$ cat src/rtl/hs_cdc_pkg.sv
// ---------------------------------------------------------------------------
// hs_cdc_pkg
//   Shared definitions for the 4-phase req/ack clock-domain-crossing handshake.
//   Holds the receiver FSM state encoding and the default build parameters
//   used by both ends of the link.
// ---------------------------------------------------------------------------
package hs_cdc_pkg;

  // Receiver FSM states, 2-bit encoding.
  typedef enum logic [1:0] {
    SETTLE = 2'd0,
    IDLE   = 2'd1,
    VALID  = 2'd2,
    ACK    = 2'd3
  } hs_state_e;

  // Default synchroniser depth (legal values are >= 2).
  localparam int HS_SYNC_STAGES_DEF = 2;

  // Default ack-phase watchdog limit in receiver clock cycles.
  localparam int HS_TIMEOUT_DEF = 1024;

endpackage : hs_cdc_pkg

$ cat src/rtl/level_synchronizer.sv
// ---------------------------------------------------------------------------
// level_synchronizer
//   Multi-flop synchroniser for slowly changing level signals (req / ack of
//   the 4-phase handshake). Every stage is cleared by the asynchronous
//   active-low reset, so the output reads 0 until the input level has
//   propagated through all STAGES flops.
//
// Parameters
//   WIDTH   number of independent level bits
//   STAGES  flops in the chain (>= 2)
//
// Ports
//   clk    in  1      destination-domain clock
//   rst_n  in  1      asynchronous reset, active low
//   d      in  WIDTH  asynchronous level input
//   q      out WIDTH  synchronised level (last stage of the chain)
// ---------------------------------------------------------------------------
module level_synchronizer #(
  parameter int WIDTH  = 1,
  parameter int STAGES = 2
) (
  input  logic             clk,
  input  logic             rst_n,
  input  logic [WIDTH-1:0] d,
  output logic [WIDTH-1:0] q
);

  logic [WIDTH-1:0] sync_r [STAGES];

  // Shift the input level through the synchroniser chain.
  always_ff @(posedge clk or negedge rst_n) begin
    if (!rst_n) begin
      for (int i = 0; i < STAGES; i++) begin
        sync_r[i] <= {WIDTH{1'b0}};
      end
    end else begin
      sync_r[0] <= d;
      for (int i = 1; i < STAGES; i++) begin
        sync_r[i] <= sync_r[i-1];
      end
    end
  end

  assign q = sync_r[STAGES-1];

endmodule : level_synchronizer

$ cat src/rtl/sync_ack_responder.sv
// ---------------------------------------------------------------------------
// sync_ack_responder
//   Clock-B endpoint of the 4-phase req/ack level handshake. The incoming req
//   level is synchronised, the A-side data word is captured once req is seen
//   and handed to the local consumer as a vld/rdy beat. The ack level goes
//   back to domain A only after the consumer has accepted the beat, and is
//   withdrawn once req has been seen low again.
//
// Build option
//   HS_RX_TIMEOUT_EN  when defined, a watchdog flags (sticky b_err_out) an
//                     ack phase where req stays high for TIMEOUT_CYC cycles.
//                     When undefined b_err_out is tied low.
//
// Ports
//   clk_b         in   1       clock, domain B
//   b_reset_n_in  in   1       asynchronous reset, active low
//   a_req_in      in   1       req level from domain A (asynchronous)
//   a_data_in     in   DATA_W  A-side data, stable while a_req_in is high
//   b_ack_out     out  1       ack level to domain A (registered)
//   b_vld_out     out  1       beat valid to consumer (registered)
//   b_data_out    out  DATA_W  beat data, held while b_vld_out is high
//   b_rdy_in      in   1       consumer ready
//   b_busy_out    out  1       high in every state except IDLE (registered)
//   b_err_out     out  1       sticky ack-phase timeout flag
// ---------------------------------------------------------------------------
module sync_ack_responder
  import hs_cdc_pkg::*;
#(
  parameter int DATA_W      = 8,
  parameter int SYNC_STAGES = HS_SYNC_STAGES_DEF,
  parameter int TIMEOUT_CYC = HS_TIMEOUT_DEF
) (
  input  logic              clk_b,
  input  logic              b_reset_n_in,
  input  logic              a_req_in,
  input  logic [DATA_W-1:0] a_data_in,
  output logic              b_ack_out,
  output logic              b_vld_out,
  output logic [DATA_W-1:0] b_data_out,
  input  logic              b_rdy_in,
  output logic              b_busy_out,
  output logic              b_err_out
);

  // SETTLE waits until the synchroniser chain has been refilled after reset,
  // so that a req held high across reset is seen before deciding whether the
  // pending transfer must be acknowledged without delivering a beat.
  localparam int               SET_W    = $clog2(SYNC_STAGES + 1);
  localparam logic [SET_W-1:0] SET_LAST = SET_W'(SYNC_STAGES);

  logic              req_s;
  hs_state_e         state_r;
  hs_state_e         state_nxt_s;
  logic [SET_W-1:0]  settle_cnt_r;
  logic              settle_done_s;
  logic              vld_r;
  logic              ack_r;
  logic              busy_r;
  logic [DATA_W-1:0] data_r;
  logic              vld_nxt_s;
  logic              ack_nxt_s;
  logic              load_s;

  level_synchronizer #(
    .WIDTH  (1),
    .STAGES (SYNC_STAGES)
  ) u_req_sync (
    .clk   (clk_b),
    .rst_n (b_reset_n_in),
    .d     (a_req_in),
    .q     (req_s)
  );

  assign settle_done_s = (settle_cnt_r == SET_LAST);

  // Count post-reset cycles spent in SETTLE until the req chain is valid.
  always_ff @(posedge clk_b or negedge b_reset_n_in) begin
    if (!b_reset_n_in) begin
      settle_cnt_r <= {SET_W{1'b0}};
    end else if ((state_r == SETTLE) && !settle_done_s) begin
      settle_cnt_r <= settle_cnt_r + SET_W'(1'b1);
    end else begin
      settle_cnt_r <= settle_cnt_r;
    end
  end

  // FSM state register.
  always_ff @(posedge clk_b or negedge b_reset_n_in) begin
    if (!b_reset_n_in) begin
      state_r <= SETTLE;
    end else begin
      state_r <= state_nxt_s;
    end
  end

  // FSM next-state logic.
  always_comb begin
    state_nxt_s = state_r;
    case (state_r)
      SETTLE: begin
        if (settle_done_s) begin
          // A transfer left over from reset is acknowledged but not delivered.
          state_nxt_s = req_s ? ACK : IDLE;
        end else begin
          state_nxt_s = SETTLE;
        end
      end
      IDLE: begin
        if (req_s) begin
          state_nxt_s = VALID;
        end else begin
          state_nxt_s = IDLE;
        end
      end
      VALID: begin
        if (vld_r && b_rdy_in) begin
          state_nxt_s = ACK;
        end else begin
          state_nxt_s = VALID;
        end
      end
      ACK: begin
        if (!req_s) begin
          state_nxt_s = IDLE;
        end else begin
          state_nxt_s = ACK;
        end
      end
      default: begin
        state_nxt_s = SETTLE;
      end
    endcase
  end

  // FSM output decode: next values of the registered outputs.
  always_comb begin
    vld_nxt_s = 1'b0;
    ack_nxt_s = 1'b0;
    case (state_nxt_s)
      VALID:   vld_nxt_s = 1'b1;
      ACK:     ack_nxt_s = 1'b1;
      default: begin
        vld_nxt_s = 1'b0;
        ack_nxt_s = 1'b0;
      end
    endcase
    // a_data_in is only sampled on the IDLE->VALID edge; req has been stable
    // for at least SYNC_STAGES edges by then, so the word is settled.
    if ((state_r == IDLE) && (state_nxt_s == VALID)) begin
      load_s = 1'b1;
    end else begin
      load_s = 1'b0;
    end
  end

  // Registered handshake outputs and captured data word.
  always_ff @(posedge clk_b or negedge b_reset_n_in) begin
    if (!b_reset_n_in) begin
      vld_r  <= 1'b0;
      ack_r  <= 1'b0;
      busy_r <= 1'b0;
      data_r <= {DATA_W{1'b0}};
    end else begin
      vld_r  <= vld_nxt_s;
      ack_r  <= ack_nxt_s;
      busy_r <= (state_nxt_s != IDLE);
      if (load_s) begin
        data_r <= a_data_in;
      end else begin
        data_r <= data_r;
      end
    end
  end

`ifdef HS_RX_TIMEOUT_EN
  localparam int               CNT_W     = $clog2(TIMEOUT_CYC + 1);
  localparam logic [CNT_W-1:0] CNT_LIMIT = CNT_W'(TIMEOUT_CYC);

  logic [CNT_W-1:0] wd_cnt_r;
  logic             err_r;

  // Ack-phase watchdog: restart on ACK entry, saturate at the limit.
  always_ff @(posedge clk_b or negedge b_reset_n_in) begin
    if (!b_reset_n_in) begin
      wd_cnt_r <= {CNT_W{1'b0}};
    end else if ((state_nxt_s == ACK) && (state_r != ACK)) begin
      wd_cnt_r <= {CNT_W{1'b0}};
    end else if ((state_r == ACK) && (wd_cnt_r != CNT_LIMIT)) begin
      wd_cnt_r <= wd_cnt_r + CNT_W'(1'b1);
    end else begin
      wd_cnt_r <= wd_cnt_r;
    end
  end

  // Sticky timeout flag; purely informational, the handshake is unaffected.
  always_ff @(posedge clk_b or negedge b_reset_n_in) begin
    if (!b_reset_n_in) begin
      err_r <= 1'b0;
    end else if ((state_r == ACK) && req_s && (wd_cnt_r == CNT_LIMIT)) begin
      err_r <= 1'b1;
    end else begin
      err_r <= err_r;
    end
  end

  assign b_err_out = err_r;
`else
  // Watchdog not built; the limit parameter is intentionally unused here.
  logic unused_timeout_s;
  assign unused_timeout_s = (TIMEOUT_CYC > 0);
  assign b_err_out        = 1'b0;
`endif

  assign b_ack_out  = ack_r;
  assign b_vld_out  = vld_r;
  assign b_data_out = data_r;
  assign b_busy_out = busy_r;

endmodule : sync_ack_responder

$ cat config.mk
export PLATFORM = ihp-sg13g2
export DESIGN_NAME = sync_ack_responder
export DESIGN_NICKNAME = d
export VERILOG_FILES = /design/src/rtl/hs_cdc_pkg.sv /design/src/rtl/level_synchronizer.sv /design/src/rtl/sync_ack_responder.sv
export SDC_FILE = /design/constraint.sdc
export NUM_CORES = 1
export LEC_CHECK = 0
export BUFFER_PORTS_ARGS = -buffer_cell sg13g2_buf_1
export CORE_AREA = 22 22 85 88
export CTS_CLUSTER_SIZE = 6
export DETAILED_ROUTE_END_ITERATION = 16
export DIE_AREA = 0 0 107 110
export PLACE_DENSITY = 0.65
export SLEW_MARGIN = 20
export SYNTH_ARGS = -nofsm -noshare
export SYNTH_HDL_FRONTEND = slang
export SYNTH_HIERARCHICAL = 1
export SYNTH_SLANG_ARGS = --single-unit
$ cat constraint.sdc
create_clock -name clk_b -period 0.8 [get_ports clk_b]
set_input_delay 0.16 -clock clk_b [delete_from_list [all_inputs] [get_ports clk_b]]
set_output_delay 0.16 -clock clk_b [all_outputs]
set_load 0.02 [all_outputs]
==> results of run 1 <==
## power by group through the flow
stage          Sequential, W  Combinational (W)  Clock [W]
2_1_floorplan        0.00157           0.000144          0
3_3_place_gp         0.00147           0.000400          0
3_5_place_dp         0.00147           0.000402          0
4_1_cts              0.00145           0.000407   0.000336
5_1_grt              0.00146           0.000432   0.000370
6_report             0.00145           0.000393   0.000321
## worst max path at each step
stage	startpoint	endpoint	slack [ps]	depth (start not counted)
after floorplan	state_r[0]	b_data_out[0]	130	3
final	state_r[0]	b_data_out[1]	70	3
after global routing	state_r[0]	state_r[0]	1	4
after detailed placement	state_r[1]	state_r[0]	50	4
after global placement	state_r[1]	b_ack_out	80	4
after CTS	state_r[1]	state_r[0]	30	4
## registers in the layout, indices dropped and copies added, names as in the netlist
| name | count |
|---|---|
| b_data_out | 8 |
| settle_cnt_r | 2 |
| state_r | 2 |
| b_ack_out | 1 |
| b_busy_out | 1 |
| b_vld_out | 1 |
| u_req_sync/q | 1 |
| u_req_sync/sync_r | 1 |
## layer usage
metal   share of wire (%)  GRT usage, %  vias to the layer above
Metal1                  -             -                      226
Metal2                 47          5.43                      183
Metal3                 52          4.62                        0
Metal4                  0             0                        0
Metal5                  0             0                        -
## area by class of cell
cell class                      instances  area, sq um  area share (%)
Tie cell                                1         7.26           0.510
Clock buffer                            5         45.4            3.18
Clock inverter                          3         16.3            1.15
Sequential cell                        17          835            58.6
Inverter                                1         5.44           0.382
Multi-Input combinational cell         25          308            21.7
Timing Repair Buffer                   26          207            14.5
## cell usage in the layout, fill, tap and decap left out
| cell | instances |
|---|---|
| sg13g2_o21ai_1 | 3 |
| sg13g2_nor2_1 | 3 |
| sg13g2_dfrbpq_1 | 16 |
| sg13g2_a21oi_1 | 2 |
| sg13g2_tielo | 1 |
| sg13g2_buf_1 | 24 |
| sg13g2_inv_1 | 4 |
| sg13g2_mux2_1 | 9 |
| sg13g2_dfrbpq_2 | 1 |
| sg13g2_buf_2 | 6 |
| sg13g2_nand3b_1 | 1 |
| sg13g2_and2_1 | 1 |
| sg13g2_buf_8 | 1 |
| sg13g2_nor2b_1 | 1 |
| sg13g2_nand2_1 | 2 |
| sg13g2_xnor2_1 | 1 |
| sg13g2_nand2b_1 | 2 |
## critical path: stages (launching register included)
cell	delay, ps
sg13g2_dfrbpq_1	230
sg13g2_nand3b_1	110
sg13g2_buf_2	140
sg13g2_mux2_1	150
## cell families (layout without fill, tap and decap cells)
family | Yosys count | in the layout | synth area share [%]
compound gates | 5 | 5 | 3.83
flops | 17 | 17 | 70.3
xor+xnor | 1 | 1 | 1.23
other cells | 1 | 1 | 0.613
buf+inv | 3 | 35 | 3.06
mux | 9 | 9 | 13.8
simple gates | 10 | 10 | 7.20
## per-stage QoR
stage / hold WS, ps / instance area (sq um) / std cells / util [%]
floorplan: 184 / 1180 / 46 / -
global placement: 184 / 1360 / 70 / 33.7
detailed placement: 184 / 1360 / 70 / 33.7
CTS: 50.5 / 1420 / 78 / 35.2
global route: 45.5 / 1420 / 78 / 35.2
finish: 55.6 / 1420 / 78 / 35.2
==> qor_table.md, run 1 <==
| Parameter | Value | Unit |
| --- | --- | --- |
| Run status | finished clean | - |
| Kind of path behind the tightest hold check | primary input to flip-flop | - |
| Per-instance average area after synthesis | 25.8 | sq um |
| Number of CTS-inserted buffers | 5 | - |
| Area growth from synthesis to layout | 20.2 | % |
| Total number of yosys warnings | 4 | - |
| Worst Tran Pin Value | 161 | ps |
| Power after layout | 0.00217 | W |
| Global route total overflow | 0 | - |
| Cell taking the most area after synthesis | sg13g2_dfrbpq_1 | - |
| Die outline area | 11,800 | sq um |
| Number of top-level pins | 24 | - |
| Static Leakage | 169 | nW |
| Logic pwr share | 18.1 | % |
| Crit Path Category | flip-flop to flip-flop | - |
| Number of instances resized during post-cts repair | 0 | - |
| Final GP Congestion | 0.499 | - |
| Vias post-DR | 409 | - |
| All-layer global routing usage | 2.50 | % |
| Via density per instance | 5.24 | - |
| Final hold violations | 0 | - |
| Worst R2R End | b_data_out[1] | - |
| Filler Cells Inserted | 261 | - |
| Clk sink count | 17 | - |
| Ratio of total power to cell area | 1520 | nW/um^2 |
| Clk slew on worst S/H paths | 50 | ps |
| Critical path required time | 870 | ps |
| Leading register cell type out of synthesis | sg13g2_dfrbpq_1 | - |
| Endpoint kind of the worst setup timing path | flip-flop | - |
| Hold Path Stages | 1 | - |
| Cell Int Power | 0.00170 | W |
| Routed wire length on Metal4 | 0 | microns |
| Final Max Tran Viols | 0 | - |
| Routed wire length | 1.92 | mm |
| Fmax | 1370 | MHz |
| Initial cell density of the core | 29.3 | % |
| Worst-Skew Late Latency | 180 | ps |
| Post-CTS repair timing setup buffer count | 0 | - |
| Hold-fix buffers at CTS | 0 | - |
| Drt first pass iters | 3 | - |
| Seq/Total Area, Yosys | 70.3 | % |
| Antenna Nets Post-Route | 0 | - |
| Min-delay src | a_req_in | - |
| Cells on worst reg2reg path | 3 | - |
| Pin count of the biggest net entering global routing | 9 | - |
| Signal arrival time at the worst endpoint | 800 | ps |
| Switching pwr | 0.000464 | W |
| Routed length per instance | 24.6 | microns |
| DR iter-0 viols | 16 | - |
| Die Y-Extent | 110 | microns |
| Share of layout cells above drive strength 1 | 10.3 | % |
| Number of antenna violations at the first check in global routing | 0 | - |
| Well-Tap Cells | 0 | - |
| Final clock skew | 6.20 | ps |
| Number of buffers on the longest clock path | 2 | - |
| Final Net Count | 89 | - |
| Critical register-to-register path startpoint | state_r[0] | - |
| Routed Metal3 length | 1.01 | mm |
| Power share of the sequential group | 67.1 | % |
| Wire length of the first global-routing pass | 3.03 | mm |
| Commonest cells in the synthesized netlist | sg13g2_dfrbpq_1, sg13g2_mux2_1, sg13g2_nor2_1, sg13g2_o21ai_1 | - |
| Setup ws final | 69.5 | ps |
| Core ar. | 4040 | sq um |
| Via count of the first global-routing pass | 483 | - |
| Std-Cell Rows | 17 | - |
| Number of remaining DRC errors | 0 | - |
| Final critical delay including setup and external delays | 731 | ps |
| Total nets after synthesis | 58 | - |
| Count of maximum capacitance violations | 0 | - |
| Max-slew headroom | 93.6 | % |
| Critical-path maximum fanout | 6 | - |
| Worst hold path endpoint | u_req_sync/sync_r[1] | - |
| Number of max-fanout violations in the final report | 0 | - |
| DRT Metal2 WL | 910 | microns |
| Clock root buffer master | sg13g2_buf_2 | - |
| Fraction of synthesized cell area taken by the top area cell type | 70.3 | % |
| Setup violators final | 0 | - |
| Post-route fraction of the period consumed by the critical path | 91.3 | % |
| Area contributors post-synth | sg13g2_dfrbpq_1, sg13g2_mux2_1, sg13g2_o21ai_1 | - |
| Top-count cell post-synth | sg13g2_dfrbpq_1 | - |
| Post-place setup slack | 54.9 | ps |
| Post-DP HPWL | 1.54 | mm |
| Total standard cell area after synthesis | 1180 | sq um |
| Worst setup slack for register-to-register paths | 70 | ps |
| Die width | 107 | microns |
| Cells after Synth | 46 | - |
| # diodes | 0 | - |
| Worst VDD drop | 8560 | uV |
| RSZ-0062 raised after global routing | no | - |
| Number of synthesized register bits | 17 | - |
| Count of input and output buffers | 22 | - |
| H-tree lvl count | 2 | - |
| Net Sw Frac | 21.4 | % |
| CTS tree | built | - |
| Share of power burned in the clock network | 14.8 | % |
| Element type at the critical path start | flip-flop | - |
| Sum Neg Setup Slack | 0 | ps |
| Netlist cell types | 15 | - |
Note: power is estimated with default switching activity, not from simulation.
==> run 2: changes to the inputs <==
CELL_PAD_IN_SITES_DETAIL_PLACEMENT = 1   (was not set)
CELL_PAD_IN_SITES_GLOBAL_PLACEMENT = 2   (was not set)
CORE_AREA = not set   (was 22 22 85 88)
CORE_MARGIN = 25   (was not set)
CORE_UTILIZATION = 30   (was not set)
DIE_AREA = not set   (was 0 0 107 110)
PLACE_DENSITY = 0.84   (was 0.65)
==> qor_table.md, run 2 (synthesis gave the netlist of run 1 again) <==
| Parameter | Value | Unit |
| --- | --- | --- |
| Slowest library cell on the worst path | sg13g2_dfrbpq_1 | - |
| Vias post-DR | 417 | - |
| Kind of path behind the tightest hold check | primary input to flip-flop | - |
| Drt first pass iters | 2 | - |
| Std-Cell Rows | 16 | - |
| Filler Cells Inserted | 263 | - |
| Commonest cells after routing, fill and taps aside | sg13g2_buf_1, sg13g2_dfrbpq_1, sg13g2_mux2_1, sg13g2_buf_2, sg13g2_inv_1 | - |
| Critical path cell sequence | nand3b_1 -> buf_2 -> mux2_1 | - |
| Worst-Skew Late Latency | 180 | ps |
| Number of CTS-inserted buffers | 5 | - |
| Via density per instance | 5.35 | - |
| Final clock skew | 4.14 | ps |
| DRT Metal2 WL | 1.02 | mm |
| Critical-path maximum fanout | 5 | - |
| Routed length per instance | 26.7 | microns |
| Clock root buffer master | sg13g2_buf_2 | - |
| Number of buffers on the longest clock path | 2 | - |
| Die Y-Extent | 113 | microns |
| Routed Metal3 length | 1.06 | mm |
| Register cell area after layout | 833 | sq um |
| Core ar. | 3770 | sq um |
| DR iter-0 viols | 25 | - |
| Pin count of the biggest net entering global routing | 8 | - |
| Most common cell after layout, fill and taps aside | sg13g2_buf_1 | - |
| Share of layout cells above drive strength 1 | 11.5 | % |
| Setup ws final | 72.6 | ps |
| Antenna Nets Post-Route | 0 | - |
| Final GP Congestion | 0.548 | - |
| Final Net Count | 89 | - |
| Fmax | 1370 | MHz |
| Number of top-level pins | 24 | - |
| Initial cell density of the core | 31.4 | % |
| Final hold violations | 0 | - |
| All-layer global routing usage | 2.48 | % |
| Final core utilization | 38.3 | % |
| Final critical delay including setup and external delays | 727 | ps |
| Routed wire length on Metal4 | 0 | microns |
| Run status | finished clean | - |
| Well-Tap Cells | 0 | - |
| Clk slew on worst S/H paths | 60 | ps |
| Number of max-fanout violations in the final report | 0 | - |
| Critical path required time | 860 | ps |
| Count of input and output buffers | 22 | - |
| Post-route fraction of the period consumed by the critical path | 90.9 | % |
| Largest incremental delay on the critical path | 230 | ps |
| Die width | 113 | microns |
| Wire length of the first global-routing pass | 3.20 | mm |
| Routed wire length | 2.08 | mm |
| Worst Tran Pin Value | 192 | ps |
| Worst VDD drop | 6490 | uV |
| Clk sink count | 17 | - |
| Area growth from synthesis to layout | 22.1 | % |
| Power after layout | 0.00218 | W |
| Setup violators final | 0 | - |
| H-tree lvl count | 2 | - |
| CP bufs+invs | 1 | - |
| Die outline area | 12,700 | sq um |
| Number of antenna violations at the first check in global routing | 0 | - |
| Count of maximum capacitance violations | 0 | - |
| Post-DP HPWL | 1.72 | mm |
| CTS tree | built | - |
| Global route total overflow | 0 | - |
| Post-place setup slack | 10.9 | ps |
| Largest delay contributor family on the critical path | flip-flops | - |
| Number of remaining DRC errors | 0 | - |
| Crit Path Category | flip-flop to flip-flop | - |
| Final Max Tran Viols | 0 | - |
| Element type at the critical path start | flip-flop | - |
| Multi-input logic area | 308 | sq um |
| Via count of the first global-routing pass | 467 | - |
| Max reg flops | 8 | - |
| Endpoint kind of the worst setup timing path | flip-flop | - |
| Static Leakage | 147 | nW |
| # diodes | 0 | - |
| Ratio of total power to cell area | 1510 | nW/um^2 |
| Max-slew headroom | 92.3 | % |
| Signal arrival time at the worst endpoint | 790 | ps |
| Worst hold margin | 57.3 | ps |
| Post-CTS repair timing setup buffer count | 0 | - |
-- run 2: cell types whose count changed in the layout (fill, tap and decap cells not counted) --
cell             before  now
sg13g2_buf_1         24   22
sg13g2_buf_4          0    1
sg13g2_buf_8          1    2
sg13g2_dfrbpq_1      16   17
sg13g2_dfrbpq_2       1    0
-- run 2: worst reg2reg max path, stage by stage (launching register included) --
cell and delay [ps]:
sg13g2_dfrbpq_1 230, sg13g2_nand3b_1 130, sg13g2_buf_2 120, sg13g2_mux2_1 140
-- run 2: final timing paths --
check	from	slack [ps]	to	cells after the start
min reg2reg	u_req_sync/sync_r[1]	200	u_req_sync/q	0
min	a_req_in	60	u_req_sync/sync_r[1]	1
min in group asynchronous	b_reset_n_in	300	b_data_out[0]	1
max	state_r[0]	70	b_data_out[5]	3
max in group asynchronous	b_reset_n_in	380	b_vld_out	2
max reg2reg	state_r[0]	70	b_data_out[5]	3
-- run 2: layout make-up --
type	instances	area share [%]
Clock inverter	3	1.13
Timing Repair Buffer	26	15.9
Inverter	1	0.376
Multi-Input combinational cell	25	21.3
Sequential cell	17	57.6
Tie cell	1	0.502
Clock buffer	5	3.14
-- run 2: per-stage QoR --
stage               TNS, ps  cell area [sq um]  instances
floorplan                 0               1180         46
global placement          0               1380         70
detailed placement        0               1380         70
CTS                       0               1440         78
global route          -1.91               1450         78
finish                    0               1450         78
-- run 2: per-layer routing --
layer | part of all wire (%) | up-vias | GRT usage [%]
Metal5 | 0 | - | 0
Metal4 | 0 | 0 | 0
Metal3 | 51 | 0 | 4.34
Metal2 | 49 | 190 | 5.73
Metal1 | - | 227 | -
-- run 2: report_power, final --
part           switching (W)  internal (W)  total (W)
registers          0.0000637       0.00139    0.00146
logic               0.000222      0.000181   0.000403
clock network       0.000187      0.000135   0.000322
total               0.000473       0.00171    0.00218
-- run 2: timing repair --
action / 4_1_cts / 5_1_grt
hold buffers: 0 / 0
pin swaps: 0 / 0
endpoints found under the hold margin: 0 / 0
resized for setup: 1 / 2
setup endpoints to repair: 4 / 10
==> run 3: changes to the inputs <==
CORE_AREA = 25 25 88 91   (was not set)
CORE_MARGIN = not set   (was 25)
CORE_UTILIZATION = not set   (was 30)
DIE_AREA = 0 0 113 116   (was not set)
PLACE_DENSITY = 0.81   (was 0.84)
clock period = 0.9 ns   (was 0.8 ns; I/O delays follow)
==> qor_table.md, run 3 (synthesis gave the netlist of run 1 again) <==
| Parameter | Value | Unit |
| --- | --- | --- |
| DRT Metal2 WL | 1.03 | mm |
| Number of top-level pins | 24 | - |
| Pin count of the biggest net entering global routing | 9 | - |
| Critical path cell sequence | nand3b_1 -> buf_1 -> mux2_1 | - |
| Sum Neg Setup Slack | 0 | ps |
| Die Y-Extent | 116 | microns |
| Filler Cells Inserted | 287 | - |
| Post-DP HPWL | 1.75 | mm |
| Worst VDD drop | 3820 | uV |
| Number of remaining DRC errors | 0 | - |
| Max-slew headroom | 92.3 | % |
| Clock root buffer master | sg13g2_buf_2 | - |
| Critical-path maximum fanout | 6 | - |
| Final core utilization | 35.4 | % |
| H-tree lvl count | 2 | - |
| Number of buffers on the longest clock path | 2 | - |
| Via count of the first global-routing pass | 487 | - |
| Final Max Tran Viols | 0 | - |
| Clk slew on worst S/H paths | 50 | ps |
| Routed wire length on Metal4 | 0 | microns |
| # diodes | 0 | - |
| Final GP Congestion | 0.529 | - |
| Wire length of the first global-routing pass | 3.30 | mm |
| Design area | 1420 | sq um |
| Post-Place Cell Area | 1360 | sq um |
| Clk sink count | 17 | - |
| CTS tree | built | - |
| Crit Path Category | flip-flop to flip-flop | - |
| Routed Metal3 length | 1.09 | mm |
| Routed length per instance | 27.1 | microns |
| Count of maximum capacitance violations | 0 | - |
| Post-place setup slack | 131 | ps |
| Area growth from synthesis to layout | 19.9 | % |
| Static Leakage | 162 | nW |
| Power share of the sequential group | 66.9 | % |
| Global route total overflow | 0 | - |
| Antenna Nets Post-Route | 0 | - |
| Element type at the critical path start | flip-flop | - |
| Endpoint kind of the worst setup timing path | flip-flop | - |
| Max reg flops | 8 | - |
| Fmax | 1290 | MHz |
| Number of CTS-inserted buffers | 5 | - |
| Power after layout | 0.00193 | W |
| Switching pwr | 0.000420 | W |
| Drt first pass iters | 3 | - |
| All-layer global routing usage | 2.47 | % |
| Slowest library cell on the worst path | sg13g2_dfrbpq_1 | - |
| DR iter-0 viols | 10 | - |
| Std-Cell Rows | 17 | - |
| Final critical delay including setup and external delays | 773 | ps |
| Well-Tap Cells | 0 | - |
| Post-route fraction of the period consumed by the critical path | 85.9 | % |
| Die width | 113 | microns |
| Post-CTS repair timing setup buffer count | 0 | - |
| RSZ-0062 raised after global routing | no | - |
| Vias post-DR | 408 | - |
| Share of layout cells above drive strength 1 | 7.69 | % |
| Number of instances resized during post-cts repair | 0 | - |
| Final Net Count | 89 | - |
| Core ar. | 4010 | sq um |
| Logic pwr share | 18.2 | % |
| Hold-fix buffers at CTS | 0 | - |
| Commonest cells after routing, fill and taps aside | sg13g2_buf_1, sg13g2_dfrbpq_1, sg13g2_mux2_1, sg13g2_buf_2, sg13g2_inv_1 | - |
| Number of max-fanout violations in the final report | 0 | - |
| Worst-Skew Late Latency | 180 | ps |
| Count of input and output buffers | 22 | - |
| Final hold violations | 0 | - |
| Kind of path behind the tightest hold check | primary input to flip-flop | - |
| Die outline area | 13,100 | sq um |
| Run status | finished clean | - |
| Setup ws final | 127 | ps |
| Routed wire length | 2.12 | mm |
| Critical path required time | 970 | ps |
| Net Sw Frac | 21.8 | % |
| Via density per instance | 5.23 | - |
| Largest incremental delay on the critical path | 210 | ps |
| Setup violators final | 0 | - |
| Number of antenna violations at the first check in global routing | 0 | - |
| Share of power burned in the clock network | 14.9 | % |
| Signal arrival time at the worst endpoint | 840 | ps |
| Worst Tran Pin Value | 193 | ps |
| Most common cell after layout, fill and taps aside | sg13g2_buf_1 | - |
| Final clock skew | 2.16 | ps |
| Initial cell density of the core | 29.5 | % |
| Cell Int Power | 0.00151 | W |
| Ratio of total power to cell area | 1360 | nW/um^2 |
run 3: critical path: cells and delay by family, from the launching register on:
family,cells,cell delay [ps]
flops,1,210
buf+inv,1,160
simple gates,1,90
mux,1,200
run 3: power by group through the flow:
| stage | registers [W] | clock network, W | logic (W) |
|---|---|---|---|
| floorplan | 0.00140 | 0 | 0.000128 |
| global route | 0.00131 | 0.000337 | 0.000395 |
| detailed placement | 0.00131 | 0 | 0.000364 |
| finish | 0.00129 | 0.000287 | 0.000353 |
| global placement | 0.00130 | 0 | 0.000359 |
| CTS | 0.00129 | 0.000303 | 0.000370 |
run 3: metal layers:
metal / GRT usage [%] / part of all wire, %
Metal5: 0 / 0
Metal4: 0 / 0
Metal3: 4.45 / 51
Metal2: 5.49 / 49
run 3: area by class of cell:
type	instances	area (sq um)	share of cell area, %
clock inverters	3	16.3	1.15
clock buffers	5	45.4	3.19
inverters	1	5.44	0.383
multi-input cells	25	308	21.7
flip-flops and latches	17	833	58.6
repair buffers	26	205	14.4
tie cells	1	7.26	0.511
run 3: final timing paths:
check                                           from              endpoint  slack (ps)  cells after the start
worst max-delay path                      state_r[1]         b_data_out[2]         130                      3
worst max register to register            state_r[1]         b_data_out[2]         130                      3
worst min register to register  u_req_sync/sync_r[1]          u_req_sync/q         200                      0
worst min-delay path                        a_req_in  u_req_sync/sync_r[1]          70                      1
min in group asynchronous               b_reset_n_in         b_data_out[0]         320                      1
max in group asynchronous               b_reset_n_in         b_data_out[4]         410                      2
run 3: stage by stage:
step / instances / hold WS, ps
CTS: 78 / 68.0
finish: 78 / 73.5
floorplan: 46 / 184
global placement: 70 / 184
detailed placement: 70 / 185
global route: 78 / 52.5
